[src/rtl/addsub_pipe_if.sv]
// Operation/result bundle for addsub_pipe: request fields in, per-lane results,
// flags and status out.
interface addsub_pipe_if #(
  parameter int W     = 10,
  parameter int LANES = 2,
  parameter int TAG_W = 4,
  parameter int CNT_W = 16
);
  logic                 start;
  logic [1:0]           op;
  logic [LANES*W-1:0]   a;
  logic [LANES*W-1:0]   b;
  logic [TAG_W-1:0]     tag_in;
  logic [LANES*W-1:0]   y;
  logic [LANES-1:0]     ovf;
  logic [TAG_W-1:0]     tag_out;
  logic                 valid;
  logic                 busy;
  logic [CNT_W-1:0]     done_cnt;

  modport master (
    output start, op, a, b, tag_in,
    input  y, ovf, tag_out, valid, busy, done_cnt
  );

  modport slave (
    input  start, op, a, b, tag_in,
    output y, ovf, tag_out, valid, busy, done_cnt
  );
endinterface

[src/rtl/addsub_pipe.sv]
// Multi-lane pipelined add/subtract (wrap or saturate) with fixed latency,
// tag pass-through, busy flag and saturating completion counter.
module addsub_pipe #(
  parameter int W      = 10,
  parameter int LANES  = 2,
  parameter int STAGES = 2,
  parameter int TAG_W  = 4,
  parameter int CNT_W  = 16
) (
  input  logic          clk,
  input  logic          rst_n,
  addsub_pipe_if.slave  bus
);

  localparam logic [CNT_W-1:0] CNT_MAX = {CNT_W{1'b1}};

  // Returns {carry/borrow, result}; bit W of the W+1-bit difference is the borrow.
  function automatic logic [W:0] lane_calc(
    input logic [1:0]   mode,
    input logic [W-1:0] x,
    input logic [W-1:0] z
  );
    logic [W:0]   t;
    logic [W-1:0] res;
    t   = mode[0] ? ({1'b0, x} - {1'b0, z}) : ({1'b0, x} + {1'b0, z});
    res = (mode[1] && t[W]) ? (mode[0] ? {W{1'b0}} : {W{1'b1}}) : t[W-1:0];
    return {t[W], res};
  endfunction

  logic [LANES*W-1:0]               w_y;
  logic [LANES-1:0]                 w_ovf;
  logic [STAGES-1:0]                w_ld;
  logic [STAGES-1:0][LANES*W-1:0]   w_din_y;
  logic [STAGES-1:0][LANES-1:0]     w_din_ovf;
  logic [STAGES-1:0][TAG_W-1:0]     w_din_tag;

  logic [STAGES-1:0]                r_vld;
  logic [STAGES-1:0][LANES*W-1:0]   r_y;
  logic [STAGES-1:0][LANES-1:0]     r_ovf;
  logic [STAGES-1:0][TAG_W-1:0]     r_tag;
  logic                             r_busy;
  logic [CNT_W-1:0]                 r_cnt;

  // Per-lane arithmetic on the incoming operands
  always_comb begin
    w_y   = {(LANES*W){1'b0}};
    w_ovf = {LANES{1'b0}};
    for (int i = 0; i < LANES; i++) begin
      {w_ovf[i], w_y[i*W +: W]} = lane_calc(bus.op, bus.a[i*W +: W], bus.b[i*W +: W]);
    end
  end

  // Load enables and data inputs for each stage: stage 1 from the ports, others from predecessor
  always_comb begin
    w_ld         = {STAGES{1'b0}};
    w_din_y      = '{default: {(LANES*W){1'b0}}};
    w_din_ovf    = '{default: {LANES{1'b0}}};
    w_din_tag    = '{default: {TAG_W{1'b0}}};
    w_ld[0]      = bus.start;
    w_din_y[0]   = w_y;
    w_din_ovf[0] = w_ovf;
    w_din_tag[0] = bus.tag_in;
    for (int k = 1; k < STAGES; k++) begin
      w_ld[k]      = r_vld[k-1];
      w_din_y[k]   = r_y[k-1];
      w_din_ovf[k] = r_ovf[k-1];
      w_din_tag[k] = r_tag[k-1];
    end
  end

  // Pipeline stages, busy flag and completion counter; data only moves with its valid
  always_ff @(posedge clk) begin
    if (!rst_n) begin
      r_vld  <= {STAGES{1'b0}};
      r_y    <= '{default: {(LANES*W){1'b0}}};
      r_ovf  <= '{default: {LANES{1'b0}}};
      r_tag  <= '{default: {TAG_W{1'b0}}};
      r_busy <= 1'b0;
      r_cnt  <= {CNT_W{1'b0}};
    end else begin
      for (int k = 0; k < STAGES; k++) begin
        r_vld[k] <= w_ld[k];
        if (w_ld[k]) begin
          r_y[k]   <= w_din_y[k];
          r_ovf[k] <= w_din_ovf[k];
          r_tag[k] <= w_din_tag[k];
        end
      end
      // Next-cycle OR of stage valids, so busy stays a plain flop
      r_busy <= |w_ld;
      if (w_ld[STAGES-1] && (r_cnt != CNT_MAX)) begin
        r_cnt <= r_cnt + CNT_W'(1);
      end
    end
  end

  assign bus.y        = r_y[STAGES-1];
  assign bus.ovf      = r_ovf[STAGES-1];
  assign bus.tag_out  = r_tag[STAGES-1];
  assign bus.valid    = r_vld[STAGES-1];
  assign bus.busy     = r_busy;
  assign bus.done_cnt = r_cnt;

endmodule

[src/flat_wrapper.sv]
// flat-port wrapper written by rule: the top's interface ports become plain ports
module addsub_pipe_flat 
#(
  parameter int W      = 10,
  parameter int LANES  = 2,
  parameter int STAGES = 2,
  parameter int TAG_W  = 4,
  parameter int CNT_W  = 16
)
  (clk, rst_n, bus_start, bus_op, bus_a, bus_b, bus_tag_in, bus_y, bus_ovf, bus_tag_out, bus_valid, bus_busy, bus_done_cnt);
  addsub_pipe_if #(.W(W), .LANES(LANES), .TAG_W(TAG_W), .CNT_W(CNT_W)) bus_i ();
  input  logic clk;
  input  logic rst_n;
  input wire logic [$bits(bus_i.start)-1:0] bus_start;
  input wire logic [$bits(bus_i.op)-1:0] bus_op;
  input wire logic [$bits(bus_i.a)-1:0] bus_a;
  input wire logic [$bits(bus_i.b)-1:0] bus_b;
  input wire logic [$bits(bus_i.tag_in)-1:0] bus_tag_in;
  output wire logic [$bits(bus_i.y)-1:0] bus_y;
  output wire logic [$bits(bus_i.ovf)-1:0] bus_ovf;
  output wire logic [$bits(bus_i.tag_out)-1:0] bus_tag_out;
  output wire logic [$bits(bus_i.valid)-1:0] bus_valid;
  output wire logic [$bits(bus_i.busy)-1:0] bus_busy;
  output wire logic [$bits(bus_i.done_cnt)-1:0] bus_done_cnt;
  assign bus_i.start = bus_start;
  assign bus_i.op = bus_op;
  assign bus_i.a = bus_a;
  assign bus_i.b = bus_b;
  assign bus_i.tag_in = bus_tag_in;
  assign bus_y = bus_i.y;
  assign bus_ovf = bus_i.ovf;
  assign bus_tag_out = bus_i.tag_out;
  assign bus_valid = bus_i.valid;
  assign bus_busy = bus_i.busy;
  assign bus_done_cnt = bus_i.done_cnt;
  addsub_pipe #(.W(W), .LANES(LANES), .STAGES(STAGES), .TAG_W(TAG_W), .CNT_W(CNT_W)) u_core (.clk(clk), .rst_n(rst_n), .bus(bus_i));
endmodule
[config.mk]
export PLATFORM = ihp-sg13g2
export DESIGN_NAME = addsub_pipe_flat
export DESIGN_NICKNAME = d
export VERILOG_FILES = /design/src/rtl/addsub_pipe_if.sv /design/src/rtl/addsub_pipe.sv /design/src/flat_wrapper.sv
export SDC_FILE = /design/constraint.sdc
export NUM_CORES = 1
export LEC_CHECK = 0
export ABC_AREA = 1
export ABC_CLOCK_PERIOD_IN_PS = 1950
export CORE_AREA = 20 20 146 149
export CTS_CLUSTER_DIAMETER = 200
export DETAILED_ROUTE_END_ITERATION = 8
export DIE_AREA = 0 0 166 169
export DONT_BUFFER_PORTS = 1
export GPL_ROUTABILITY_DRIVEN = 1
export PLACE_DENSITY = 0.69
export SLEW_MARGIN = 10
export SYNTH_ARGS = -nofsm -noshare
export SYNTH_HDL_FRONTEND = slang
export SYNTH_SLANG_ARGS = --single-unit
[constraint.sdc]
create_clock -name clk -period 1.95 [get_ports clk]
set_input_delay 0.0975 -clock clk [delete_from_list [all_inputs] [get_ports clk]]
set_output_delay 0.0975 -clock clk [all_outputs]
set_load 0.005 [all_outputs]
==> Yosys cells after proc, flatten, opt, wreduce, memory -nomap -nowiden <==
Cells that the tools add are included.
{ "word_totals": {"reg_bits": 71, "in_bits": 49, "elab_cells": 24} }
{ "classes": {"addsub": 5, "n_eq_ne": 1, "n_mux": 5, "reduce_logical": 4} }
{ "op_table": {"columns": ["operator", "n"], "rows": [
  ["2-to-1 mux 10 bit", 3],
  ["adder 10 x 10 -> 11 bit", 2],
  ["2-to-1 mux 11 bit", 2],
  ["subtractor 10 x 10 -> 11 bit", 2],
  ["adder 16 x 1 -> 16 bit, second input constant", 1],
  ["inequality test 16 bit, second input constant", 1],
  ["logical AND 1 bit", 3],
  ["OR reduction 2 bit", 1]
]} }

==> Logic depth before layout (Yosys ltp) <==
Gate-level depths: netlist (run 1).
{ "logic_depth": {"ltp_word": 4, "mapped_depth": 24, "mapped_depth_nobuf": 22} }

==> Least setup slack after synthesis (run 1) <==
OpenSTA, ideal clock, no wires.
{ "synth_timing": {"kind": "register -> register", "from": "register u_core.r_cnt[1] (netlist: u_core.bus.done_cnt[1])", "to": "register u_core.r_cnt[9] (netlist: u_core.bus.done_cnt[9])", "t_arrival_ps": 1576, "slack_ps": 249, "stages_incl_launch_ff": 22, "n_path_buf": 1, "period_less_slack_ps": 1701, "path_cell_list": "dfrbpq_1 nand3_1 nor2b_1 nand2_1 nor2b_1 inv_1 nor2b_1 and4_1 nand2_2 nor2b_1 nand2_1 nor2b_2 nand2_1 o21ai_1 buf_4 inv_2 nand2_1 inv_2 nand2_1 nor2b_1 nor2_1 nor3_1"} }
{ "synth_between": {"elab_chain_cells": 2} }
{ "synth_rtl": {"columns": ["item", "line", "rtl"], "rows": [
  ["from (decl)", "addsub_pipe.sv:42", "logic [CNT_W-1:0] r_cnt;"],
  ["from (signal assigned)", "addsub_pipe.sv:79", "r_cnt <= {CNT_W{1'b0}};"],
  ["from (signal assigned)", "addsub_pipe.sv:92", "r_cnt <= r_cnt + CNT_W'(1);"],
  ["branches (longest 2 deep; another with adder 16 x 1 -> 16 bit)", null, null]
]} }
Parallel ways; which one is timed is not known.
A chain may end at the register's enable or synchronous reset.

==> Worst setup path in the final report (run 1) <==
{ "layout_timing": {"from": "register u_core.r_cnt[2] (netlist: u_core.bus.done_cnt[2])", "to": "register u_core.r_cnt[2] (netlist: u_core.bus.done_cnt[2])"} }
The elaborated chain is that of the path after synthesis.

==> results of run 1 <==
[what timing repair did]
item / 4_1_cts / 5_1_grt
pin swaps: 1 / 4
setup buffers: 1 / 6
hold buffers: 9 / 1
hold endpoints to repair: 41 / 2
setup endpoints to repair: 8 / 14
gates resized for setup: 0 / 15
[area by class of cell]
type | instances | area, sq um | area share
Tie cell | 71 | 515 | 0.0579
Clock inverter | 9 | 49.0 | 0.00551
Timing Repair Buffer | 48 | 448 | 0.0504
Multi-Input combinational cell | 371 | 3650 | 0.410
Sequential cell | 71 | 3480 | 0.391
Clock buffer | 17 | 392 | 0.0441
Inverter | 60 | 361 | 0.0406
[how the worst max path moves through the flow]
stage | to | slack (ns) | depth (start not counted) | start
2_1_floorplan | u_core.bus.done_cnt[9] | 0.25 | 21 | u_core.bus.done_cnt[1]
3_3_place_gp | u_core.bus.done_cnt[3] | -0.002 | 16 | u_core.bus.done_cnt[2]
3_5_place_dp | u_core.bus.done_cnt[3] | -0.03 | 16 | u_core.bus.done_cnt[2]
4_1_cts | u_core.bus.done_cnt[8] | 0.02 | 20 | u_core.bus.done_cnt[2]
5_1_grt | u_core.bus.done_cnt[7] | -0.07 | 20 | u_core.bus.done_cnt[2]
6_report | u_core.bus.done_cnt[2] | 0.13 | 19 | u_core.bus.done_cnt[2]
[critical path, cell delays in order, from the launching register on]
cell	delay [ns]
dfrbpq_2	0.20
nand3_1	0.09
nor2b_1	0.10
nand2_1	0.08
nor2b_1	0.08
inv_2	0.05
nor2b_2	0.06
and4_1	0.16
nand2_2	0.06
nor2b_2	0.07
nand2_2	0.07
nor2b_2	0.07
nand2_2	0.06
o21ai_1	0.10
buf_2	0.13
buf_1	0.09
nor2b_2	0.04
and2_2	0.10
nor2_2	0.04
nor3_1	0.04
[power by group]
| group | internal [mW] | total [mW] | switching (mW) |
|---|---|---|---|
| registers | 2.08 | 2.11 | 0.0288 |
| clock network | 0.631 | 1.02 | 0.386 |
| logic | 0.254 | 0.517 | 0.263 |
[per-layer routing]
layer / GRT usage / vias to the layer above / part of all wire
Metal2: 0.161 / 1388 / 0.52
Metal5: 0 / - / 0
Metal1: - / 1883 / -
Metal4: 0 / 0 / 0.016
Metal3: 0.106 / 39 / 0.46
[state kept, by name, summed over array words and instances (netlist names)]
| signal | count |
|---|---|
| u_core.r_ovf | 2 |
| u_core.bus.done_cnt | 16 |
| u_core.r_vld | 2 |
| u_core.bus.busy | 1 |
| u_core.r_tag | 4 |
| u_core.r_y | 20 |
| u_core.bus.tag_out | 4 |
| u_core.bus.ovf | 2 |
| u_core.bus.y | 20 |
[cell families after synthesis]
family / count (synthesis)
DFF: 71
xor gates and xnor gates: 43
and+or+nand+nor: 227
other: 1
AOI/OAI and AO/OA: 101
buffers and inverters: 109
[metrics by stage]
step / instances / hold slack, ns / setup WS, ns / util / power (mW)
after global routing: 647 / 0.0208 / -0.0681 / 0.567 / 3.81
after detailed placement: 598 / 0.186 / -0.0267 / 0.519 / 2.62
after floorplan: 622 / 0.238 / 0.249 / - / 2.58
after global placement: 598 / 0.186 / -0.00151 / 0.519 / 2.61
after CTS: 634 / 0.000694 / 0.0228 / 0.557 / 3.67
final: 647 / 0.0182 / 0.127 / 0.567 / 3.65
[layout by cell type (no fill, tap or decap)]
cell type	n
xor2_1	19
and2_1	2
o21ai_1	41
nand2_1	63
buf_1	33
or2_1	2
nor3_2	1
buf_4	1
buf_8	16
inv_2	3
nand2_2	31
a22oi_1	1
and2_2	1
buf_2	5
dlygate4sd3_1	10
a21oi_1	57
nand3_1	15
dfrbpq_2	1
xnor2_1	24
nand3b_1	2
nor2b_2	27
nor2_1	24
nor2b_1	32
inv_16	1
dfrbpq_1	70
inv_1	65
a21oi_2	2
nand2b_1	5
and4_1	1
nor3_1	14
tiehi	71
nor2_2	5
nand2b_2	2
==> metrics.yaml, run 1 <==
floorplanning:
  dieArea_sq_mm: 0.0281
  placementRows: 33
  core_sq_mm: 0.0157
  taps: 0
  dieWidth_um: 166
  die_h_um: 169
  num_io_pins: 93
  start_util: 0.505
logic_synthesis:
  yosys-top-cells-area: "dfrbpq_1 (44%), a21oi_1 (6.5%), nand2_1 (6.0%)"
  synthTopCellsByCount: "dfrbpq_1 (71), nand2_1 (66), a21oi_1 (57), inv_1 (57)"
  synth_seq_area_share: 0.439
  netlist_area_sq_mm: 0.00793
  synthCells: 552
  avgSynthCellArea_sq_um: 14.4
  synth.most_common_cell: "dfrbpq_1"
  synth_top_cell_area_share: 0.439
  synth-compound-area-share: 0.117
  synthMuxAreaShare: 0
  yosys.area.top_type: "dfrbpq_1"
  synth_flop_cell: "dfrbpq_1"
  synth_simple_gate_area_frac: 0.259
  ys_ff_latch: 71
  yosys_warnings: 1
  synth_comb_area_leader: "simple AND/OR/NAND/NOR gates"
  synth_cell_types: 30
  synth-xor-area-share: 0.0788
sta:
  hold_viol: 0
  finalMaxSlewViolations: 0
  worst_pin_slew_ns: 0.193
  fin_setup_tns_ns: 0
  period_needed_ns: 1.82
  setup_viol: 0
  drv_fanout: 1
  skew_ns: 0.00273
  fmax_mhz: 548
  slew_headroom: 0.923
  fin_crit_sh: 0.935
route:
  wl_metal2_um: 6900
  wl_metal3_um: 6100
  via_per_inst: 5.12
  vias: 3310
  drc: 0
  postRouteAntennaNets: 0
  finalWirelength_um: 13200
  drt_first_pass_iters: 4
  wl_metal4_um: 212
  wl_per_cell_um: 20.4
  drtIter0Drc: 95
cells_and_area:
  fillers: 884
  diodes: 0
  nets: 689
  synthToLayoutAreaGrowth_pct: 12.2
  finish.instance_area_sq_mm: 0.00890
  drive_above_1_share: 0.148
setup_path:
  crit_fanout: 5
  endpoint_kind: "register"
  reg2reg_depth: 19
  cp-start-kind: "register"
  r2r_end: "u_core.bus.done_cnt[2]"
  crit_required_ns: 2.16
  crit_type: "register to register"
  r2r_slack_ns: 0.13
  cp.arrival_ns: 2.03
  r2r_start: "u_core.bus.done_cnt[2]"
outcome:
  status: "complete, but fails checks"
  violations: "fanout limit"
global_routing:
  track_usage: 0.0651
  grt_pass1_vias: 3460
  grt_first_pass_wirelength_um: 21000
  antenna_found_initial: 0
  grt_max_degree: 35
  overflow: 0
clock_tree:
  cts.sinks: 71
  cts_root_buf: "buf_4"
  clkLatencyLatePin_ns: 0.33
  htreeDepth: 4
  cts_tree: "done"
  cts-buffers-inserted: 17
  clockBufferDepth: 2
  clkTransAtPathRegs_ns: 0.03
min_path:
  hold_depth: 4
  hp-class: "input pin to register"
  hold_start: "bus_b[10]"
  min_to: "u_core.r_y[10]"
pwr:
  vdd_ir_drop_max_mv: 5.59
  p_per_area_mw_per_mm2: 410
  leakage_nw: 466
placed_design:
  routabilityCongestion: 0.543
  io_buffers: 0
  placed_area_sq_mm: 0.00814
  hpwl_um: 10400
job:
  cap_violations: 0
Power figures use the tool's default switching activity.
==> inputs of run 2 (changes only) <==
--- a/config.mk
+++ b/config.mk
@@ -7,10 +7,10 @@
 export LEC_CHECK = 0
 export ABC_AREA = 1
 export ABC_CLOCK_PERIOD_IN_PS = 1950
-export CORE_AREA = 20 20 146 149
+export CORE_AREA = 17 17 143 146
 export CTS_CLUSTER_DIAMETER = 200
 export DETAILED_ROUTE_END_ITERATION = 8
-export DIE_AREA = 0 0 166 169
+export DIE_AREA = 0 0 160 163
 export DONT_BUFFER_PORTS = 1
 export GPL_ROUTABILITY_DRIVEN = 1
 export PLACE_DENSITY = 0.69
==> metrics.yaml, run 2 (same netlist as run 1, synthesis figures left out) <==
setup_path:
  crit_required_ns: 2.16
  crit_type: "register to register"
  critical_path_depth: 21
  reg2reg_depth: 21
  cp-start-kind: "register"
  cp.arrival_ns: 2.03
  path_buf_inv: 4
  r2r_slack_ns: 0.13
  cp_cell_sequence: "nand3_1 -> nor2b_1 -> nand2_1 -> nor2b_1 -> inv_1 -> nor2b_1 -> and4_1 -> nand2_2 -> nor2b_2 -> nand2_2 -> nor2b_2 -> nand2_2 -> o21ai_1 -> buf_2 -> inv_2 -> nand2_1 -> inv_2 -> nand2_2 -> nor2b_1 -> nor2_1 -> nor3_1"
  crit_fanout: 6
  cp_slowest_cell: "dfrbpq_2"
  crit_start: "u_core.bus.done_cnt[2]"
  endpoint_kind: "register"
  crit_family: "simple AND/OR/NAND/NOR gates"
  r2r_start: "u_core.bus.done_cnt[2]"
  endpoint: "u_core.bus.done_cnt[9]"
  critical-path-max-stage-delay_ns: 0.20
  r2r_end: "u_core.bus.done_cnt[9]"
sta:
  holdWs_ns: -0.00205
  hold_viol: 1
  slew_headroom: 0.924
  fmax_mhz: 550
  finalMaxSlewViolations: 0
  skew_ns: 0.00259
  worst_pin_slew_ns: 0.191
  drv_fanout: 1
  period_needed_ns: 1.82
  fin_crit_sh: 0.932
  setup_viol: 0
cells_and_area:
  drive_above_1_share: 0.133
  nets: 689
  final_util: 0.566
  diodes: 0
  final_common_cell: "tiehi"
  synthToLayoutAreaGrowth_pct: 11.7
  mostFrequentLayoutCells: "tiehi (71), dfrbpq_1 (70), inv_1 (66)"
global_routing:
  antenna_found_initial: 0
  grt_max_degree: 35
  grt_pass1_vias: 3451
  track_usage: 0.0678
  overflow: 0
  grt_first_pass_wirelength_um: 20200
placed_design:
  routabilityCongestion: 0.528
  io_buffers: 0
  hpwl_um: 10100
floorplanning:
  placementRows: 33
  taps: 0
  dieArea_sq_mm: 0.0261
  num_io_pins: 93
  dieWidth_um: 160
  core_sq_mm: 0.0156
  start_util: 0.507
  die_h_um: 163
clock_tree:
  clkTransAtPathRegs_ns: 0.03
  clockBufferDepth: 2
  cts.sinks: 71
  cts_root_buf: "buf_4"
  cts-buffers-inserted: 17
  clkLatencyLatePin_ns: 0.33
  htreeDepth: 4
  cts_tree: "done"
route:
  drtIter0Drc: 106
  finalWirelength_um: 12700
  drc: 0
  wl_per_cell_um: 19.6
  vias: 3287
  postRouteAntennaNets: 0
  drt_first_pass_iters: 4
  via_per_inst: 5.08
outcome:
  violations: "hold timing, fanout limit"
  status: "complete, but fails checks"
pwr:
  vdd_ir_drop_max_mv: 9.14
  p_total_mw: 3.64
  leakage_nw: 463
  p_per_area_mw_per_mm2: 411
min_path:
  hp-class: "input pin to register"
job:
  cap_violations: 0
run 2: cell type report:
| class | instances | area (sq um) |
|---|---|---|
| Timing Repair Buffer | 48 | 426 |
| Inverter | 60 | 359 |
| Tie cell | 71 | 515 |
| Fill cell | 886 | 6780 |
| Clock buffer | 17 | 392 |
| Sequential cell | 71 | 3480 |
| Multi-Input combinational cell | 371 | 3630 |
| Clock inverter | 9 | 49.0 |
run 2: timing repair:
action	CTS	global route
setup endpoints to repair	13	14
setup buffers	1	8
gates resized for setup	1	5
hold buffers	8	0
pin swaps	1	4
cloned	0	0
hold endpoints to repair	40	0
run 2: how the worst min path moves through the flow:
stage | startpoint | to | slack (ns) | cells after the start
after detailed placement | bus_start | u_core.r_ovf[1] | 0.19 | 1
after global placement | bus_start | u_core.r_ovf[0] | 0.18 | 1
after global routing | bus_op[1] | u_core.r_y[8] | 0.01 | 4
final | bus_op[1] | u_core.r_y[18] | -0.002 | 4
after CTS | bus_op[1] | u_core.r_y[9] | 0.0005 | 4
after floorplan | bus_tag_in[0] | u_core.r_tag[0] | 0.24 | 2
run 2: routing by layer:
layer | wire, um | up-vias | part of all wire | GRT usage
Metal2 | 6810 | 1381 | 0.54 | 0.168
Metal4 | 84 | 0 | 0.0066 | 0
Metal3 | 5810 | 23 | 0.46 | 0.111
Metal1 | - | 1883 | - | -
Metal5 | 0 | - | 0 | 0
run 2: metrics by stage:
| stage | instance area (sq um) | setup WS, ns | setup TNS, ns | std cells |
|---|---|---|---|---|
| finish | 8850 | 0.133 | 0 | 647 |
| global route | 8850 | -0.0276 | -0.0657 | 647 |
| CTS | 8730 | 0.00425 | 0 | 633 |
| detailed placement | 8140 | -0.0813 | -0.536 | 598 |
| global placement | 8140 | 0.0648 | 0 | 598 |
| floorplan | 8430 | 0.249 | 0 | 622 |
run 2: power by group:
| group | total (mW) | switching (mW) | internal (mW) |
|---|---|---|---|
| logic | 0.512 | 0.261 | 0.251 |
| clock network | 1.02 | 0.386 | 0.631 |
| registers | 2.11 | 0.0285 | 2.08 |
| total | 3.64 | 0.676 | 2.96 |
run 2: worst min-delay path, stage by stage:
cell and delay [ns]:
nand3_1 0.04, nand2_2 0.05, nor2b_1 0.07, nor2b_1 0.04
==> inputs of run 3 (changes only) <==
--- a/config.mk
+++ b/config.mk
@@ -7,13 +7,13 @@
 export LEC_CHECK = 0
 export ABC_AREA = 1
 export ABC_CLOCK_PERIOD_IN_PS = 1950
+export BUFFER_PORTS_ARGS = -buffer_cell sg13g2_buf_1
 export CORE_AREA = 17 17 143 146
 export CTS_CLUSTER_DIAMETER = 200
 export DETAILED_ROUTE_END_ITERATION = 8
 export DIE_AREA = 0 0 160 163
-export DONT_BUFFER_PORTS = 1
 export GPL_ROUTABILITY_DRIVEN = 1
-export PLACE_DENSITY = 0.69
+export PLACE_DENSITY = 0.76
 export SLEW_MARGIN = 10
 export SYNTH_ARGS = -nofsm -noshare
 export SYNTH_HDL_FRONTEND = slang
==> metrics.yaml, run 3 (same netlist as run 1, synthesis figures left out) <==
outcome:
  status: "complete, but fails checks"
  violations: "fanout limit"
floorplanning:
  start_util: 0.507
  taps: 0
  num_io_pins: 93
  dieArea_sq_mm: 0.0261
  core_sq_mm: 0.0156
  die_h_um: 163
  dieWidth_um: 160
  placementRows: 33
route:
  via_per_inst: 4.87
  drtIter0Drc: 156
  drc: 0
  wl_per_cell_um: 17.6
  vias: 3624
  drt_first_pass_iters: 4
  finalWirelength_um: 13100
  postRouteAntennaNets: 0
pwr:
  p_per_area_mw_per_mm2: 386
  clockPowerShare: 0.275
  power_switching_mw: 0.707
  vdd_ir_drop_max_mv: 8.13
  sequentialPowerShare: 0.568
  comb_power_share: 0.157
  leakage_nw: 418
  p_int_mw: 3.00
  switching_share: 0.191
sta:
  hold_viol: 0
  setup_viol: 0
  holdWs_ns: 0.0280
  worst_pin_slew_ns: 0.193
  skew_ns: 0.00249
  period_needed_ns: 1.84
  finalMaxSlewViolations: 0
  fin_crit_sh: 0.944
  fin_setup_tns_ns: 0
  drv_fanout: 1
  slew_headroom: 0.923
  rsz0062_at_grt: "yes"
  fmax_mhz: 543
global_routing:
  grt_pass1_vias: 3749
  track_usage: 0.0687
  grt_first_pass_wirelength_um: 21100
  overflow: 0
  gr-usage-metal4: 0
  busiest_layer: "Metal2"
  antenna_found_initial: 0
  grt_max_degree: 17
  metal2_usage: 0.177
  use_metal3: 0.107
setup_path:
  cp.arrival_ns: 2.04
  crit_fanout: 7
  cp-start-kind: "register"
  crit_type: "register to register"
  endpoint_kind: "register"
  crit_required_ns: 2.15
clock_tree:
  clockBufferDepth: 2
  cts_root_buf: "buf_4"
  clkTransAtPathRegs_ns: 0.03
  clkLatencyLatePin_ns: 0.33
  cts-buffers-inserted: 17
  cts_tree: "done"
  htreeDepth: 4
  cts.sinks: 71
cells_and_area:
  fillers: 873
  final_common_cell: "buf_1"
  nets: 786
  stdcell_count: 744
  mostFrequentLayoutCells: "buf_1 (133), dfrbpq_1 (71), tiehi (71)"
  drive_above_1_share: 0.138
  synthToLayoutAreaGrowth_pct: 21.2
  diodes: 0
  final_util: 0.615
job:
  cap_violations: 0
placed_design:
  routabilityCongestion: 0.520
  placed_cells: 709
  io_buffers: 92
  hpwl_um: 10700
min_path:
  hp-class: "input pin to register"
[run 3: cell count changes in the layout (fill, tap and decap cells not counted), moves of 3 or more]
cell / previous run / this run
nor2_1: 27 / 23
nor3_1: 14 / 11
nor2_2: 2 / 6
dlygate4sd3_1: 8 / 3
buf_1: 37 / 133
nor3_2: 1 / 4
[run 3: per-layer routing]
| metal | routed length [um] | vias to the layer above | part of all wire |
|---|---|---|---|
| Metal2 | 7340 | 1512 | 0.56 |
| Metal5 | 0 | - | 0 |
| Metal1 | - | 2074 | - |
| Metal3 | 5610 | 38 | 0.43 |
| Metal4 | 150 | 0 | 0.011 |
[run 3: what timing repair did]
item                                   CTS  global route
endpoints found under the hold margin    3             0
setup buffers                            0             6
setup endpoints to repair                0            17
hold buffers                             3             0
resized for setup                        0            20
[run 3: power groups by stage]
stage / logic, mW / clock network (mW) / registers (mW)
floorplan: 0.469 / 0 / 2.11
global placement: 0.559 / 0 / 2.12
detailed placement: 0.577 / 0 / 2.12
CTS: 0.583 / 1.05 / 2.10
global route: 0.655 / 1.11 / 2.11
finish: 0.582 / 1.02 / 2.10
[run 3: final cells by class]
cell class,count,area (sq um),share of cell area
clock buffers,17,392,0.0408
multi-input cells,371,3680,0.383
clock inverters,9,49.0,0.00510
tie cells,71,515,0.0536
flip-flops and latches,71,3480,0.362
repair buffers,145,1140,0.118
inverters,60,361,0.0376
[run 3: critical path, cell delays in order (launching register included)]
cell and delay, ns:
dfrbpq_1 0.18, nand3_1 0.11, nor2b_1 0.09, nand2_1 0.08, nor2b_1 0.06, inv_1 0.05
nor2b_2 0.07, and4_1 0.18, nand2_2 0.07, nor2b_2 0.07, nand2_2 0.06, nor2b_2 0.07
nand2_2 0.06, o21ai_1 0.10, buf_4 0.13, buf_1 0.07, nor2b_1 0.04, and2_2 0.10
nor2_2 0.06, nor3_1 0.04
[run 3: per-stage QoR]
step | setup slack (ns) | area (sq um) | power (mW)
after floorplan | 0.249 | 8430 | 2.58
after global placement | -0.0223 | 9000 | 2.68
after detailed placement | -0.108 | 9000 | 2.70
after CTS | 0.0437 | 9490 | 3.73
after global routing | -0.0538 | 9610 | 3.87
final | 0.109 | 9610 | 3.70
[run 3: path summary, 6_finish.rpt]
check / startpoint / end / slack (ns) / depth (start not counted)
max: u_core.bus.done_cnt[0] / u_core.bus.done_cnt[2] / 0.11 / 19
max reg2reg: u_core.bus.done_cnt[0] / u_core.bus.done_cnt[2] / 0.11 / 19
min: bus_tag_in[3] / u_core.r_tag[3] / 0.03 / 3
min reg2reg: u_core.r_y[9] / u_core.bus.y[9] / 0.29 / 2
